--- src/rtl/board_io_pkg.sv ---
// Shared types and default timing for the board input blocks.
// Defaults assume a 125 MHz system clock.
package board_io_pkg;

    typedef enum logic [1:0] {
        IDLE,
        HELD,
        LONG_HELD
    } btn_state_t;

    localparam int DEF_CLK_HZ  = 125_000_000;
    localparam int DEBOUNCE_MS = 10;
    localparam int LONG_MS     = 1000;

endpackage

--- src/rtl/sync_2ff.sv ---
// Two-flop synchroniser for asynchronous inputs.
// Both stages clear on reset.
module sync_2ff #(
    parameter int WIDTH = 1
) (
    input  logic             clk,
    input  logic             rst_n,
    input  logic [WIDTH-1:0] d_i,
    output logic [WIDTH-1:0] q_o
);

    logic [WIDTH-1:0] s1_q;
    logic [WIDTH-1:0] s2_q;

    always_ff @(posedge clk or negedge rst_n) begin
        if (!rst_n) begin
            s1_q <= '0;
            s2_q <= '0;
        end else begin
            s1_q <= d_i;
            s2_q <= s1_q;
        end
    end

    assign q_o = s2_q;

endmodule

--- src/rtl/button_press_decoder.sv ---
// Debounces a raw pushbutton and decodes press, release,
// short-press and long-press events as one-cycle pulses.
module button_press_decoder
    import board_io_pkg::*;
#(
    parameter int CLK_HZ          = DEF_CLK_HZ,
    parameter int DEBOUNCE_CYCLES = CLK_HZ / 1000 * DEBOUNCE_MS,
    parameter int LONG_CYCLES     = CLK_HZ / 1000 * LONG_MS
) (
    input  logic clk,
    input  logic rst_n,
    input  logic btn,
    output logic btn_level,
    output logic press_pulse,
    output logic release_pulse,
    output logic short_pulse,
    output logic long_pulse
);

    localparam int DBW = $clog2(DEBOUNCE_CYCLES);
    localparam int HW  = $clog2(LONG_CYCLES);
    localparam logic [DBW-1:0] DB_MAX = DBW'(DEBOUNCE_CYCLES - 1);
    localparam logic [HW-1:0]  H_MAX  = HW'(LONG_CYCLES - 1);

    logic           btn_s2;
    logic [DBW-1:0] db_cnt_q, db_cnt_d;
    logic           level_q, level_d;
    logic [HW-1:0]  hold_q, hold_d;
    btn_state_t     state_q, state_d;
    logic           press_q, press_d;
    logic           rel_q, rel_d;
    logic           short_q, short_d;
    logic           long_q, long_d;
    logic           rise, fall;

    sync_2ff #(.WIDTH(1)) u_sync (
        .clk   (clk),
        .rst_n (rst_n),
        .d_i   (btn),
        .q_o   (btn_s2)
    );

    // Any sample matching the current level restarts the count.
    always_comb begin
        db_cnt_d = '0;
        level_d  = level_q;
        if (btn_s2 != level_q) begin
            if (db_cnt_q == DB_MAX) begin
                level_d = btn_s2;
            end else begin
                db_cnt_d = db_cnt_q + 1'b1;
            end
        end
    end

    assign rise = level_d & ~level_q;
    assign fall = ~level_d & level_q;

    always_comb begin
        state_d = state_q;
        hold_d  = hold_q;
        press_d = 1'b0;
        rel_d   = 1'b0;
        short_d = 1'b0;
        long_d  = 1'b0;
        unique case (state_q)
            IDLE: begin
                if (rise) begin
                    press_d = 1'b1;
                    hold_d  = '0;
                    state_d = HELD;
                end
            end
            HELD: begin
                if (hold_q != H_MAX) begin
                    hold_d = hold_q + 1'b1;
                end
                // A release on the threshold cycle counts as short.
                if (fall) begin
                    rel_d   = 1'b1;
                    short_d = 1'b1;
                    state_d = IDLE;
                end else if (hold_q == H_MAX) begin
                    long_d  = 1'b1;
                    state_d = LONG_HELD;
                end
            end
            LONG_HELD: begin
                if (fall) begin
                    rel_d   = 1'b1;
                    state_d = IDLE;
                end
            end
            default: begin
                state_d = IDLE;
            end
        endcase
    end

    always_ff @(posedge clk or negedge rst_n) begin
        if (!rst_n) begin
            db_cnt_q <= '0;
            level_q  <= 1'b0;
            hold_q   <= '0;
            state_q  <= IDLE;
            press_q  <= 1'b0;
            rel_q    <= 1'b0;
            short_q  <= 1'b0;
            long_q   <= 1'b0;
        end else begin
            db_cnt_q <= db_cnt_d;
            level_q  <= level_d;
            hold_q   <= hold_d;
            state_q  <= state_d;
            press_q  <= press_d;
            rel_q    <= rel_d;
            short_q  <= short_d;
            long_q   <= long_d;
        end
    end

    assign btn_level     = level_q;
    assign press_pulse   = press_q;
    assign release_pulse = rel_q;
    assign short_pulse   = short_q;
    assign long_pulse    = long_q;

endmodule

--- config.mk ---
export PLATFORM = asap7
export DESIGN_NAME = button_press_decoder
export DESIGN_NICKNAME = d
export VERILOG_FILES = /design/src/rtl/board_io_pkg.sv /design/src/rtl/sync_2ff.sv /design/src/rtl/button_press_decoder.sv
export SDC_FILE = /design/constraint.sdc
export NUM_CORES = 1
export LEC_CHECK = 0
export BUFFER_PORTS_ARGS = -buffer_cell BUFx2_ASAP7_75t_R
export CAP_MARGIN = 20
export CORE_UTILIZATION = 60
export CORNER = BC
export CTS_BUF_LIST = BUFx8_ASAP7_75t_R
export DETAILED_ROUTE_END_ITERATION = 12
export PLACE_DENSITY = 0.78
export SYNTH_ARGS = -nofsm -noshare
export SYNTH_HDL_FRONTEND = slang
export SYNTH_HIERARCHICAL = 1
export SYNTH_MINIMUM_KEEP_SIZE = 0
export SYNTH_SLANG_ARGS = --single-unit
--- constraint.sdc ---
# times in ps, capacitances in fF
create_clock -name clk -period 480 [get_ports clk]
set_input_delay 96 -clock clk [delete_from_list [all_inputs] [get_ports clk]]
set_output_delay 96 -clock clk [all_outputs]
set_load 3 [all_outputs]
# --- Yosys cells after proc, flatten, opt, wreduce, memory -nomap -nowiden ---
# Index checks and enable logic that the tools add are counted.
totals:
  in_bits: 3
  out_inout_bits: 5
  regBits: 57
  elab_cells: 51
classes:
  n_addsub: 2
  eq_ne: 10
  n_reduce_logical: 5
  muxes: 20
  bitwise: 4
ops:
  columns: ["op", "n"]
  rows:
  - ["$mux 27", 2]
  - ["$pmux 27 s2", 1]
  - ["$mux 21", 2]
  - ["$add 27x1->27 const B", 1]
  - ["$eq 27x27->1 const B", 1]
  - ["$ne 27x27->1 const B", 1]
  - ["$add 21x1->21 const B", 1]
  - ["$eq 21x21->1 const B", 1]
  - ["$mux 1", 10]
  - ["$mux 2", 4]
  - ["$ne 2x2->1 const B", 3]
  - ["$pmux 2 s3", 1]
  - ["$reduce_and 3->1", 2]
  - ["$ne 3x3->1 const B", 1]
  - ["$and 1x1->1", 2]
  - ["$eq 2x1->1 const B", 1]
  - ["$eq 2x2->1 const B", 1]
  - ["$logic_not 2->1", 1]
  - ["$not 1->1", 2]
  - ["$reduce_bool 2->1", 1]
  - ["$reduce_or 2->1", 1]
  - ["$ne 1x1->1", 1]

# --- Longest topological paths before layout ---
# Gate-level depths: netlist of run 1.
depth:
  ltp_word: 7
  depth_mapped: 8
  ltp_nobuf: 6

# --- By module ---
# Netlist of run 1, hierarchy kept.
modules_own_cells:
  columns: ["mod", "area_each_um2", "instances", "seq_area_each_um2", "cells_each"]
  rows:
  - ["button_press_decoder", 45.271, 1, 20.849, 318]
  - ["sync_2ff", 0.948, 1, 0.758, 5]

# --- Worst setup path before layout of run 1 ---
# OpenSTA, ideal clock, no wires.
synth_path:
  path_type: "register to register"
  from: "register db_cnt_q[0]"
  to: "register db_cnt_q[19]"
  stages_incl_launch_ff: 7
  setup_ps: 14.6
  setup_slack_ps: 211.8
  arrival_time_ps: 253.5
  period_less_slack_ps: 268.2
  n_path_buf: 0
  required_time_ps: 465.4
  path_cell_list: "DFFASRHQNx1 OR5x1 OR5x2 OR4x2 OR3x2 XOR2x2 AND2x2"
synth_via:
  elab_chain_cells: 3
  word_cells_on_any_way: 4
  classes_between: "add/sub (1); eq/ne (1); mux (2)"
synth_lines:
  columns: ["item", "line", "rtl"]
  rows:
  - ["start: declaration", "button_press_decoder.sv:26", "logic [DBW-1:0] db_cnt_q, db_cnt_d;"]
  - ["start signal: assignment", "button_press_decoder.sv:111", "db_cnt_q <= db_cnt_d;"]
  - ["$add 21x1->21 / $eq 21x21->1 (equally long branches)", "button_press_decoder.sv:51, button_press_decoder.sv:48", null]
  - ["$mux 21 *", "button_press_decoder.sv:48", "if (db_cnt_q == DB_MAX) begin"]
  - ["$mux 21 *", "button_press_decoder.sv:47", "if (btn_s2 != level_q) begin"]
  - ["net db_cnt_d[19]", "button_press_decoder.sv:26", null]
# Mark *: on every way through the listed nets, which the timed path passes. The rest lies on a longest branch.
# A chain may end at the register's enable or synchronous reset.

# --- Worst setup path after layout of run 1 ---
layout_path:
  from: "register hold_q[0]"
  to: "register hold_q[11]"
layout_via:
  elab_chain_cells: 3
  word_cells_on_any_way: 6
  classes_between: "add/sub (1); eq/ne (2); mux (2); reduce/logical (1)"
layout_lines:
  columns: ["item", "line", "rtl"]
  rows:
  - ["start: declaration", "button_press_decoder.sv:28", "logic [HW-1:0] hold_q, hold_d;"]
  - ["start signal: assignment", "button_press_decoder.sv:113", "hold_q <= hold_d;"]
  - ["$add 27x1->27 / $ne 27x27->1 (equally long branches)", "button_press_decoder.sv:76, button_press_decoder.sv:75", null]
  - ["$mux 27 / $ne 2x2->1 (equally long branches)", null, null]
  - ["$pmux 27 s2 / $reduce_and 3->1 (equally long branches)", null, null]
# Several ways; a longest one is shown, not always the timed one. The select of a mux whose other input is x is not followed.

==> results of run 1 <==
## per-layer routing
| metal | track usage [%] | wire length (um) | share of wire, % | up-vias |
|---|---|---|---|---|
| M5 | 2.44 | 12 | 1.5 | 0 |
| M1 | - | - | - | 1204 |
| M3 | 17.5 | 392 | 49 | 185 |
| M2 | 22.6 | 310 | 39 | 1811 |
| M4 | 2.00 | 88 | 11 | 15 |
| M7 | 0 | 0 | 0 | - |
| M6 | 0 | 0 | 0 | 0 |
## flip-flops by register name, indices dropped and copies added, names as in the netlist
register       cells
btn_level          1
db_cnt_q          21
hold_q            27
long_pulse         1
press_pulse        1
release_pulse      1
short_pulse        1
state_q            2
u_sync/q_o         1
u_sync/s1_q        1
## cells in the final DEF (no fill, tap or decap), types with 3 or more instances in the layout
cell type,n
AND2x2_ASAP7_75t_R,16
AND3x1_ASAP7_75t_R,27
AND4x1_ASAP7_75t_R,5
AND5x1_ASAP7_75t_R,7
AO21x1_ASAP7_75t_R,16
BUFx2_ASAP7_75t_R,7
BUFx8_ASAP7_75t_R,13
DFFASRHQNx1_ASAP7_75t_R,57
INVx1_ASAP7_75t_R,39
INVx3_ASAP7_75t_R,3
NAND2x1_ASAP7_75t_R,17
NOR2x1_ASAP7_75t_R,15
OA211x2_ASAP7_75t_R,12
OA21x2_ASAP7_75t_R,13
OAI21x1_ASAP7_75t_R,9
OR2x2_ASAP7_75t_R,9
OR2x4_ASAP7_75t_R,4
OR3x1_ASAP7_75t_R,21
OR3x4_ASAP7_75t_R,3
OR4x1_ASAP7_75t_R,11
OR5x1_ASAP7_75t_R,6
TIEHIx1_ASAP7_75t_R,57
XNOR2x2_ASAP7_75t_R,6
XOR2x2_ASAP7_75t_R,3
## kinds of logic (layout without fill, tap and decap cells)
logic type,count (synthesis),count (layout)
buffers and inverters,49,63
AO/OA/AOI/OAI,58,58
AND/OR/NAND/NOR,148,148
other,2,57
XOR/XNOR,9,9
flip-flops,57,57
## metrics by stage
step                      area (sq um)  hold WS, ps
after CTS                         52.8         34.7
after global placement            50.4         34.5
final                             52.8         34.9
after floorplan                   48.6         34.3
after detailed placement          50.4         34.5
after global routing              52.8         35.6
## layout make-up
| cell class | instances | area share, % |
|---|---|---|
| tap | 64 | 3.53 |
| clock inverter | 2 | 0.248 |
| sequential | 57 | 40.9 |
| clock buffer | 13 | 4.31 |
| timing repair buffer | 7 | 0.966 |
| inverter | 41 | 3.51 |
| multi-input combinational | 215 | 41.8 |
| tie | 57 | 4.72 |
## how the worst min path moves through the flow
stage | startpoint | cells after the start | slack (ps) | to
floorplan | u_sync/s1_q | 1 | 34 | u_sync/q_o
global placement | u_sync/s1_q | 1 | 34 | u_sync/q_o
detailed placement | u_sync/s1_q | 1 | 35 | u_sync/q_o
CTS | u_sync/s1_q | 1 | 35 | u_sync/q_o
global route | u_sync/s1_q | 1 | 36 | u_sync/q_o
finish | u_sync/s1_q | 1 | 35 | u_sync/q_o
## worst reg2reg max path: stages (launching register included)
cell                     delay, ps
DFFASRHQNx1_ASAP7_75t_R         53
OR3x1_ASAP7_75t_R               35
OR2x2_ASAP7_75t_R               25
OR5x1_ASAP7_75t_R               40
OAI21x1_ASAP7_75t_R             57
AOI211x1_ASAP7_75t_R            45
AOI211x1_ASAP7_75t_R            17
## power groups by stage
stage                     Sequential, mW  Clock, mW  Combinational (mW)
after floorplan                    0.104          0             0.00832
after global placement             0.104          0              0.0122
after detailed placement           0.104          0              0.0122
after CTS                          0.102      0.191              0.0123
after global routing               0.102      0.196              0.0134
final                              0.102      0.189              0.0123
==> flow_summary.ini, run 1 <==
[clocking]
cts_root_buf = BUFx8_ASAP7_75t_R
clock_sink_count = 57
hold_fix_buffers_at_cts = 0
path_clk_slew_ps = 10
cts-root-to-sink-buffers = 2
cts_tree = built
post-cts-setup-buffers = 0
cts_buffers = 9
ctsResizeCount = 0
h_tree_levels = 3
insertion_delay_ps = 39

[synthesis]
synth.ff_latch_count = 57
synthesis.area_per_instance_sq_um = 0.143
post_synth_instance_area_sq_um = 46.2
count_leader_synth = DFFASRHQNx1_ASAP7_75t_R
synth_top_cell_by_area = DFFASRHQNx1_ASAP7_75t_R
synthAdderAreaFrac_pct = 0
synthTopCellsByCount = DFFASRHQNx1_ASAP7_75t_R (57), INVx1_ASAP7_75t_R (39), AND3x1_ASAP7_75t_R (27), OR3x1_ASAP7_75t_R (21), NAND2x1_ASAP7_75t_R (17)
netlist_instances = 323
synth-main-ff-cell = DFFASRHQNx1_ASAP7_75t_R
synth-simple-area-share_pct = 30.5
combinational_family_with_the_most_area_after_synthesis = simple AND/OR/NAND/NOR gates
synth_area_leaders = DFFASRHQNx1_ASAP7_75t_R (47%), AND3x1_ASAP7_75t_R (5.1%), OR3x1_ASAP7_75t_R (4.0%)
synth_top_cell_area_share_pct = 46.8
synth-compound-area-share_pct = 14.2
asyncSetResetFlopFracSynth_pct = 100
yosysSeqAreaShare_pct = 46.8
yosysWarnings = 33
xor_and_xnor_area_share_after_synthesis_pct = 3.12
synthDistinctLibCells = 35

[layout]
flow.area_growth_from_synthesis_pct = 14.3
ff_latch_area_sq_um = 21.6
final_core_util_pct = 69.9
num-nets-final = 391
fillCellCount = 423
multiInputGateArea_sq_um = 22.1
final_cells = 456
post_route_cells_drive_above_1_share_pct = 24.7
diodes = 0

[setup_path]
critical_path.reg2reg.endpoint = hold_q[11]
critPathCaptureType = register
crit_chain = OR3x1, OR2x2, OR5x1, OAI21x1, AOI211x1, AOI211x1
critical_path_required_ps = 503
crit_slowest_cell = OAI21x1_ASAP7_75t_R
timing.critical_path.max_delay_family = compound AO/OA/AOI/OAI gates
critical_path.startpoint_type = register
worstSetupPathDepth = 6
path_buf_inv = 0
worst-r2r-setup-slack_ps = 192
timing.setup.critical_path_class = register to register
crit-reg2reg-launch = hold_q[0]
crit_path_end = hold_q[11]
slowest_delay_ps = 56
cp.arrival_ps = 312
crit_path_start = hold_q[0]
crit_top_cell = AOI211x1_ASAP7_75t_R
reg2regPathDepth = 6
timing.critical_path.fanout_max = 23

[placement]
placement.setup.worst_slack_ps = 199
place.detailed.hpwl_um = 567
gp_congestion = 0.586
dp_cells = 441
port_buffers = 7

[timing]
post-route-worst-setup-slack_ps = 192
worst_pin_slew_ps = 181
post-route-min-period_ps = 288
unrepaired_setup_endpoints_after_global_routing = no
worst_relative_slew_slack_pct = 43.5
final-hold-violation-count = 0
setup-violations-final = 0
maxSlewViolCount = 0
worst_clock_skew_ps = 2.28
clock.fmax_mhz = 3470
setup_total_negative_slack_ps = 0
post-route-period-util_pct = 60.1

[detailed_routing]
drc = 0
drt_pass1_iterations = 3
routed_via_density = 7.05
number_of_antenna_violating_nets_in_the_routed_design = 0
wirelength_um = 804
drt_iter0_markers = 74
wl_per_cell_um = 1.76
vias = 3215

[global_routing]
grt_max_degree = 58
first_pass_grt_wire_length_mm = 1.33
grt_overflow_total = 0
grt_overall_usage_pct = 9.04
grt_pass1_vias = 2916

[power]
power_mw = 0.304
clkPwrFrac_pct = 62.3
p_comb_share_pct = 4.1
power.sequential.fraction_pct = 33.6
p_per_area_nw_per_um2 = 5760
p_leak_nw = 25.5
vdd_ir_drop_max_mv = 1.82
cell_internal_pwr_mw = 0.226
switching_power_mw = 0.0778
fraction_of_power_spent_switching_nets_pct = 25.6

[outcome]
status = complete, no violations

[worst_hold_path]
min_path_type = register to register

[floorplan]
core_area_sq_um = 75.6
pin_count = 8
chipWidth_um = 10.8
design.die.area_sq_um = 116
die_h_um = 10.8
initial_core_util_pct = 61.1
num_rows = 32

[job]
cap_viol_max_count = 0
(Power assumes the default switching activity.)
==> run 2, diff against run 1 <==
==> constraint.sdc (replaced) <==
# times in ps, capacitances in fF
create_clock -name clk -period 301 [get_ports clk]
set_input_delay 60.2 -clock clk [delete_from_list [all_inputs] [get_ports clk]]
set_output_delay 60.2 -clock clk [all_outputs]
set_load 3 [all_outputs]
==> run 2 against run 1 <==
  * Fmax increased by 4.6%
  * First-iteration DRC count rose by 61%
  * Utilization up 0.52 points
  * Worst hold slack got worse by 15 ps
  * Final cell count is 1.5% higher
  * Clock power rose by 51%
  * Die area unchanged
  * Combinational power grew 81%
  * Clock skew rose by 0.054 ps
  * Power up 55%
  * Sequential share of layout area is 0.30 points lower
==> flow_summary.ini, run 2 (synthesis gave the netlist of run 1 again) <==
[detailed_routing]
wirelength_um = 806
vias = 3230
wl_per_cell_um = 1.74
drt_iter0_markers = 119
routed_via_density = 6.98
drt_pass1_iterations = 4
number_of_antenna_violating_nets_in_the_routed_design = 0
drc = 0

[timing]
worst_clock_skew_ps = 2.34
post-route-min-period_ps = 276
final-hold-violation-count = 0
clock.fmax_mhz = 3630
maxSlewViolCount = 0
post-route-period-util_pct = 91.6
worst_relative_slew_slack_pct = 38.5
setup-violations-final = 0
setup_total_negative_slack_ps = 0
unrepaired_setup_endpoints_after_global_routing = no
worst_hold_slack_ps = 19.5
worst_pin_slew_ps = 197

[clocking]
hold_fix_buffers_at_cts = 0
post-cts-setup-buffers = 0
ctsResizeCount = 0
h_tree_levels = 3
insertion_delay_ps = 39
cts_tree = built
cts-root-to-sink-buffers = 2
cts_buffers = 9
clock_sink_count = 57
path_clk_slew_ps = 11
cts_root_buf = BUFx8_ASAP7_75t_R

[worst_hold_path]
worstHoldPathCells = 1
min_path_type = input pin to register
startpoint_of_the_lowest_slack_hold_path = btn
min_to = u_sync/s1_q

[floorplan]
pin_count = 8
die_h_um = 10.8
initial_core_util_pct = 61.1
core_area_sq_um = 75.6
chipWidth_um = 10.8
design.die.area_sq_um = 116
num_rows = 32

[layout]
fillCellCount = 395
diodes = 0
num-nets-final = 397
post_route_cells_drive_above_1_share_pct = 26.1
flow.area_growth_from_synthesis_pct = 15.1
layout.cells.most_common_list = DFFASRHQNx1_ASAP7_75t_R (57), TIEHIx1_ASAP7_75t_R (57), INVx1_ASAP7_75t_R (39), AND3x1_ASAP7_75t_R (27), OR3x1_ASAP7_75t_R (21)
largest-register = hold_q
largest_register_ffs = 27
largestRegisters = hold_q x27, db_cnt_q x21, state_q x2

[setup_path]
critical_path.startpoint_type = register
reg2regPathDepth = 6
timing.critical_path.fanout_max = 7
cp.arrival_ps = 301
critPathCaptureType = register
worst-r2r-setup-slack_ps = 25
critical_path_required_ps = 326
timing.setup.critical_path_class = register to register
crit-reg2reg-launch = db_cnt_q[2]
critical_path.reg2reg.endpoint = db_cnt_q[19]

[placement]
place.detailed.hpwl_um = 584
port_buffers = 7
gp_congestion = 0.570

[power]
p_comb_share_pct = 4.8
p_per_area_nw_per_um2 = 8830
power_mw = 0.470
clkPwrFrac_pct = 60.8
fraction_of_power_spent_switching_nets_pct = 28.4
p_leak_nw = 26.2
cell_internal_pwr_mw = 0.337
power.sequential.fraction_pct = 34.4
vdd_ir_drop_max_mv = 3.31
switching_power_mw = 0.133

[global_routing]
grt_overflow_total = 0
first_pass_grt_wire_length_mm = 1.33
grt_pass1_vias = 2892
grt_max_degree = 58
grt_overall_usage_pct = 9.04

[job]
cap_viol_max_count = 0

[outcome]
status = complete, no violations
[run 2: final cells by class]
class	count	area, sq um	area share [%]
clock buffer	11	1.92	3.62
tie	57	2.49	4.69
clock inverter	5	0.350	0.658
tap	64	1.87	3.51
timing repair buffer	13	1.04	1.95
sequential	57	21.6	40.6
multi-input combinational	215	22.1	41.5
inverter	41	1.85	3.48
[run 2: how the worst max path moves through the flow]
| stage | endpoint | slack, ps | start | cells after the start |
|---|---|---|---|---|
| after global routing | db_cnt_q[19] | 23 | db_cnt_q[2] | 6 |
| after global placement | db_cnt_q[19] | 33 | db_cnt_q[2] | 6 |
| after floorplan | db_cnt_q[19] | 33 | db_cnt_q[0] | 6 |
| after detailed placement | db_cnt_q[19] | 30 | db_cnt_q[2] | 6 |
| after CTS | db_cnt_q[19] | 29 | db_cnt_q[2] | 6 |
| final | db_cnt_q[19] | 25 | db_cnt_q[2] | 6 |
[run 2: per-layer routing]
metal	up-vias	part of all wire (%)	global-route usage [%]	wire [um]
M7	-	0	0	0
M6	0	0	0	0
M5	0	1.6	2.56	13
M4	18	9.3	1.93	75
M3	188	48	17.0	386
M2	1807	41	23.1	330
M1	1217	-	-	-
[run 2: metrics by stage]
stage,utilization [%],cell area (sq um),instances,worst slack [ps]
detailed placement,67.4,50.9,447,30.5
floorplan,-,48.6,378,32.8
global placement,67.4,50.9,447,32.9
finish,70.4,53.2,463,25.3
global route,70.4,53.2,463,22.8
CTS,70.4,53.2,463,29.1
[run 2: critical path, stage by stage (launching register included)]
cell and delay [ps]:
DFFASRHQNx1_ASAP7_75t_R 50, OR5x1_ASAP7_75t_R 47, OR5x2_ASAP7_75t_R 51, OR4x2_ASAP7_75t_R 40, OR3x2_ASAP7_75t_R 31, XOR2x2_ASAP7_75t_R 26
AND2x2_ASAP7_75t_R 14
[run 2: power groups by stage]
stage / sequential (mW) / combinational [mW] / clock [mW]
2_1_floorplan: 0.166 / 0.0133 / 0
3_3_place_gp: 0.165 / 0.0219 / 0
3_5_place_dp: 0.165 / 0.0221 / 0
4_1_cts: 0.162 / 0.0221 / 0.287
5_1_grt: 0.162 / 0.0239 / 0.297
6_report: 0.162 / 0.0223 / 0.286
==> run 3, diff against run 2 <==
--- a/config.mk
+++ b/config.mk
@@ -5,6 +5,7 @@
 export SDC_FILE = /design/constraint.sdc
 export NUM_CORES = 1
 export LEC_CHECK = 0
+export ABC_AREA = 1
 export BUFFER_PORTS_ARGS = -buffer_cell BUFx2_ASAP7_75t_R
 export CAP_MARGIN = 20
 export CORE_UTILIZATION = 60
==> run 3 against run 2 <==
  * Via count up 17%
  * Register-to-register slack better by 40 ps
  * Synthesized cell count up 37%
  * Largest cell class unchanged
  * Die area up 21%
  * Utilization down 2.5 points
  * Synthesized area up 26%
  * Worst hold slack better by 0.59 ps
  * Sequential share of layout area down 7.1 points
  * Critical path depth up 2
  * First-iteration DRC count down 33%
  * Fmax up 17%
==> flow_summary.ini, run 3 <==
[timing]
final-hold-violation-count = 0
post-route-min-period_ps = 236
clock.fmax_mhz = 4240
setup-violations-final = 0
post-route-period-util_pct = 78.3
worst_relative_slew_slack_pct = 42.4
worst_clock_skew_ps = 2.53
maxSlewViolCount = 0
unrepaired_setup_endpoints_after_global_routing = no
setup_total_negative_slack_ps = 0
worst_pin_slew_ps = 184

[clocking]
post-cts-setup-buffers = 0
clock_sink_count = 57
hold_fix_buffers_at_cts = 0
cts-root-to-sink-buffers = 2
path_clk_slew_ps = 11
cts_tree = built
ctsResizeCount = 0
cts_root_buf = BUFx8_ASAP7_75t_R
insertion_delay_ps = 40
cts_buffers = 9
h_tree_levels = 3

[synthesis]
count_leader_synth = NOR2x1_ASAP7_75t_R
synthDistinctLibCells = 27
synth.ff_latch_count = 57
synth_area_leaders = DFFASRHQNx1_ASAP7_75t_R (37%), NOR2x1_ASAP7_75t_R (10%), OAI21x1_ASAP7_75t_R (8.6%)
yosysSeqAreaShare_pct = 37.2
asyncSetResetFlopFracSynth_pct = 100
netlist_instances = 441
post_synth_instance_area_sq_um = 58.0
synthesis.area_per_instance_sq_um = 0.132
synth_top_cell_by_area = DFFASRHQNx1_ASAP7_75t_R
synth-main-ff-cell = DFFASRHQNx1_ASAP7_75t_R
synth_top_cell_area_share_pct = 37.2
yosysWarnings = 33
synthTopCellsByCount = NOR2x1_ASAP7_75t_R (69), INVx1_ASAP7_75t_R (65), DFFASRHQNx1_ASAP7_75t_R (57), NAND2x1_ASAP7_75t_R (55), OAI21x1_ASAP7_75t_R (43)

[setup_path]
critPathCaptureType = register
path_buf_inv = 2
cp.arrival_ps = 260
crit_chain = NOR3x2, NAND2x2, NOR2x1, INVx1, OAI21x1, INVx1, OAI21x1, OAI21x1
critical_path_required_ps = 325
crit_slowest_cell = DFFASRHQNx1_ASAP7_75t_R
crit_top_cell = OAI21x1_ASAP7_75t_R
timing.critical_path.max_delay_family = flip-flops
slowest_delay_ps = 60
timing.setup.critical_path_class = register to register
timing.critical_path.fanout_max = 8
critical_path.startpoint_type = register

[layout]
ff_latch_area_sq_um = 21.6
layout.cells.most_common = NOR2x1_ASAP7_75t_R
largestRegisters = hold_q x27, db_cnt_q x21, state_q x2
largest_register_ffs = 27
fillCellCount = 520
num-nets-final = 508
layout.cells.most_common_list = NOR2x1_ASAP7_75t_R (69), INVx1_ASAP7_75t_R (66), DFFASRHQNx1_ASAP7_75t_R (57), TIEHIx1_ASAP7_75t_R (57), NAND2x1_ASAP7_75t_R (55)
multiInputGateArea_sq_um = 32.2
largest-register = hold_q
final_core_util_pct = 67.9
cell_area_after_layout_sq_um = 64.5
post_route_cells_drive_above_1_share_pct = 14.7
flow.area_growth_from_synthesis_pct = 11.1
diodes = 0

[placement]
port_buffers = 7
placedInstanceArea_sq_um = 62.3
place.detailed.hpwl_um = 716
gp_congestion = 0.542

[floorplan]
die_h_um = 11.8
chipWidth_um = 11.8
pin_count = 8
initial_core_util_pct = 61.1
num_rows = 36
design.die.area_sq_um = 140
core_area_sq_um = 95.0

[detailed_routing]
number_of_antenna_violating_nets_in_the_routed_design = 0
drt_iter0_markers = 80
routed-wl-m3_um = 473
wirelength_um = 961
drc = 0
wl_per_cell_um = 1.65
wirelength_m2_um = 388
drt_pass1_iterations = 4
wl_m4_um = 83
vias = 3771
routed_via_density = 6.48

[global_routing]
grt_overall_usage_pct = 9.12
grt_pass1_vias = 3539
grt_max_degree = 58
grt_overflow_total = 0
first_pass_grt_wire_length_mm = 1.62

[power]
p_leak_nw = 30.1
vdd_ir_drop_max_mv = 2.65
p_per_area_nw_per_um2 = 7120

[outcome]
status = complete, no violations

[worst_hold_path]
min_path_type = input pin to register

[job]
cap_viol_max_count = 0
run 3: cell count changes after synthesis, sizes merged, moves of 7 or more:
cell	change
AOI21	+7
OR2	-11
NAND3	+21
INV	+27
NOR2	+56
AND5	-7
AND3	-8
OA211	-11
OAI21	+34
OR4	-7
OR5	-7
OR3	-25
NAND2	+42
NOR3	+12
run 3: metal layers:
layer	GRT usage [%]	vias up	part of all wire, %
M1	-	1469	-
M2	22.5	2121	40
M3	17.9	165	49
M4	1.92	16	8.6
M5	2.44	0	1.6
M6	0	0	0
M7	0	-	0
run 3: kinds of logic (layout without fill, tap and decap cells):
logic type,after synthesis,count (layout),share of synthesized area [%]
xor gates and xnor gates,9,9,2.49
DFF,57,57,37.2
and+or+nand+nor,215,215,38.4
other,2,57,0.151
buffers and inverters,81,95,7.16
AOI/OAI and AO/OA,77,77,14.6
run 3: path summary, 6_finish.rpt:
| kind | depth (start not counted) | startpoint | slack (ps) | to |
|---|---|---|---|---|
| min in group asynchronous | 1 | rst_n | 59 | db_cnt_q[2] |
| max in group asynchronous | 1 | rst_n | 207 | hold_q[10] |
| hold reg to reg | 1 | u_sync/s1_q | 35 | u_sync/q_o |
| setup reg to reg | 8 | hold_q[2] | 65 | hold_q[22] |
| setup / recovery | 8 | hold_q[2] | 65 | hold_q[22] |
| hold / removal | 1 | btn | 20 | u_sync/s1_q |
run 3: layout make-up:
class / count / share of cell area, %
Timing Repair Buffer: 11 / 1.33
Tap cell: 72 / 3.26
Clock inverter: 6 / 0.633
Inverter: 68 / 4.75
Multi-Input combinational cell: 301 / 49.9
Sequential cell: 57 / 33.5
Tie cell: 57 / 3.87
Clock buffer: 10 / 2.71
run 3: worst register-to-register path, stage delays in order (launching register included):
cell and delay, ps:
DFFASRHQNx1_ASAP7_75t_R 60, NOR3x2_ASAP7_75t_R 27, NAND2x2_ASAP7_75t_R 20, NOR2x1_ASAP7_75t_R 12, INVx1_ASAP7_75t_R 12, OAI21x1_ASAP7_75t_R 28, INVx1_ASAP7_75t_R 39, OAI21x1_ASAP7_75t_R 17
OAI21x1_ASAP7_75t_R 8
run 3: report_power, final:
| part | internal [mW] | switching (mW) |
|---|---|---|
| Combinational | 0.00372 | 0.0181 |
| Clock | 0.158 | 0.118 |
| Sequential | 0.160 | 0.00156 |
| Total | 0.322 | 0.137 |
run 3: metrics by stage:
stage / worst slack [ps] / instances / hold WS, ps / total power [mW]
floorplan: 86.2 / 496 / 34.3 / 0.180
global placement: 72.8 / 566 / 34.5 / 0.187
detailed placement: 68.6 / 566 / 34.7 / 0.187
CTS: 66.4 / 582 / 19.0 / 0.461
global route: 56.0 / 582 / 18.7 / 0.472
finish: 65.4 / 582 / 20.1 / 0.459
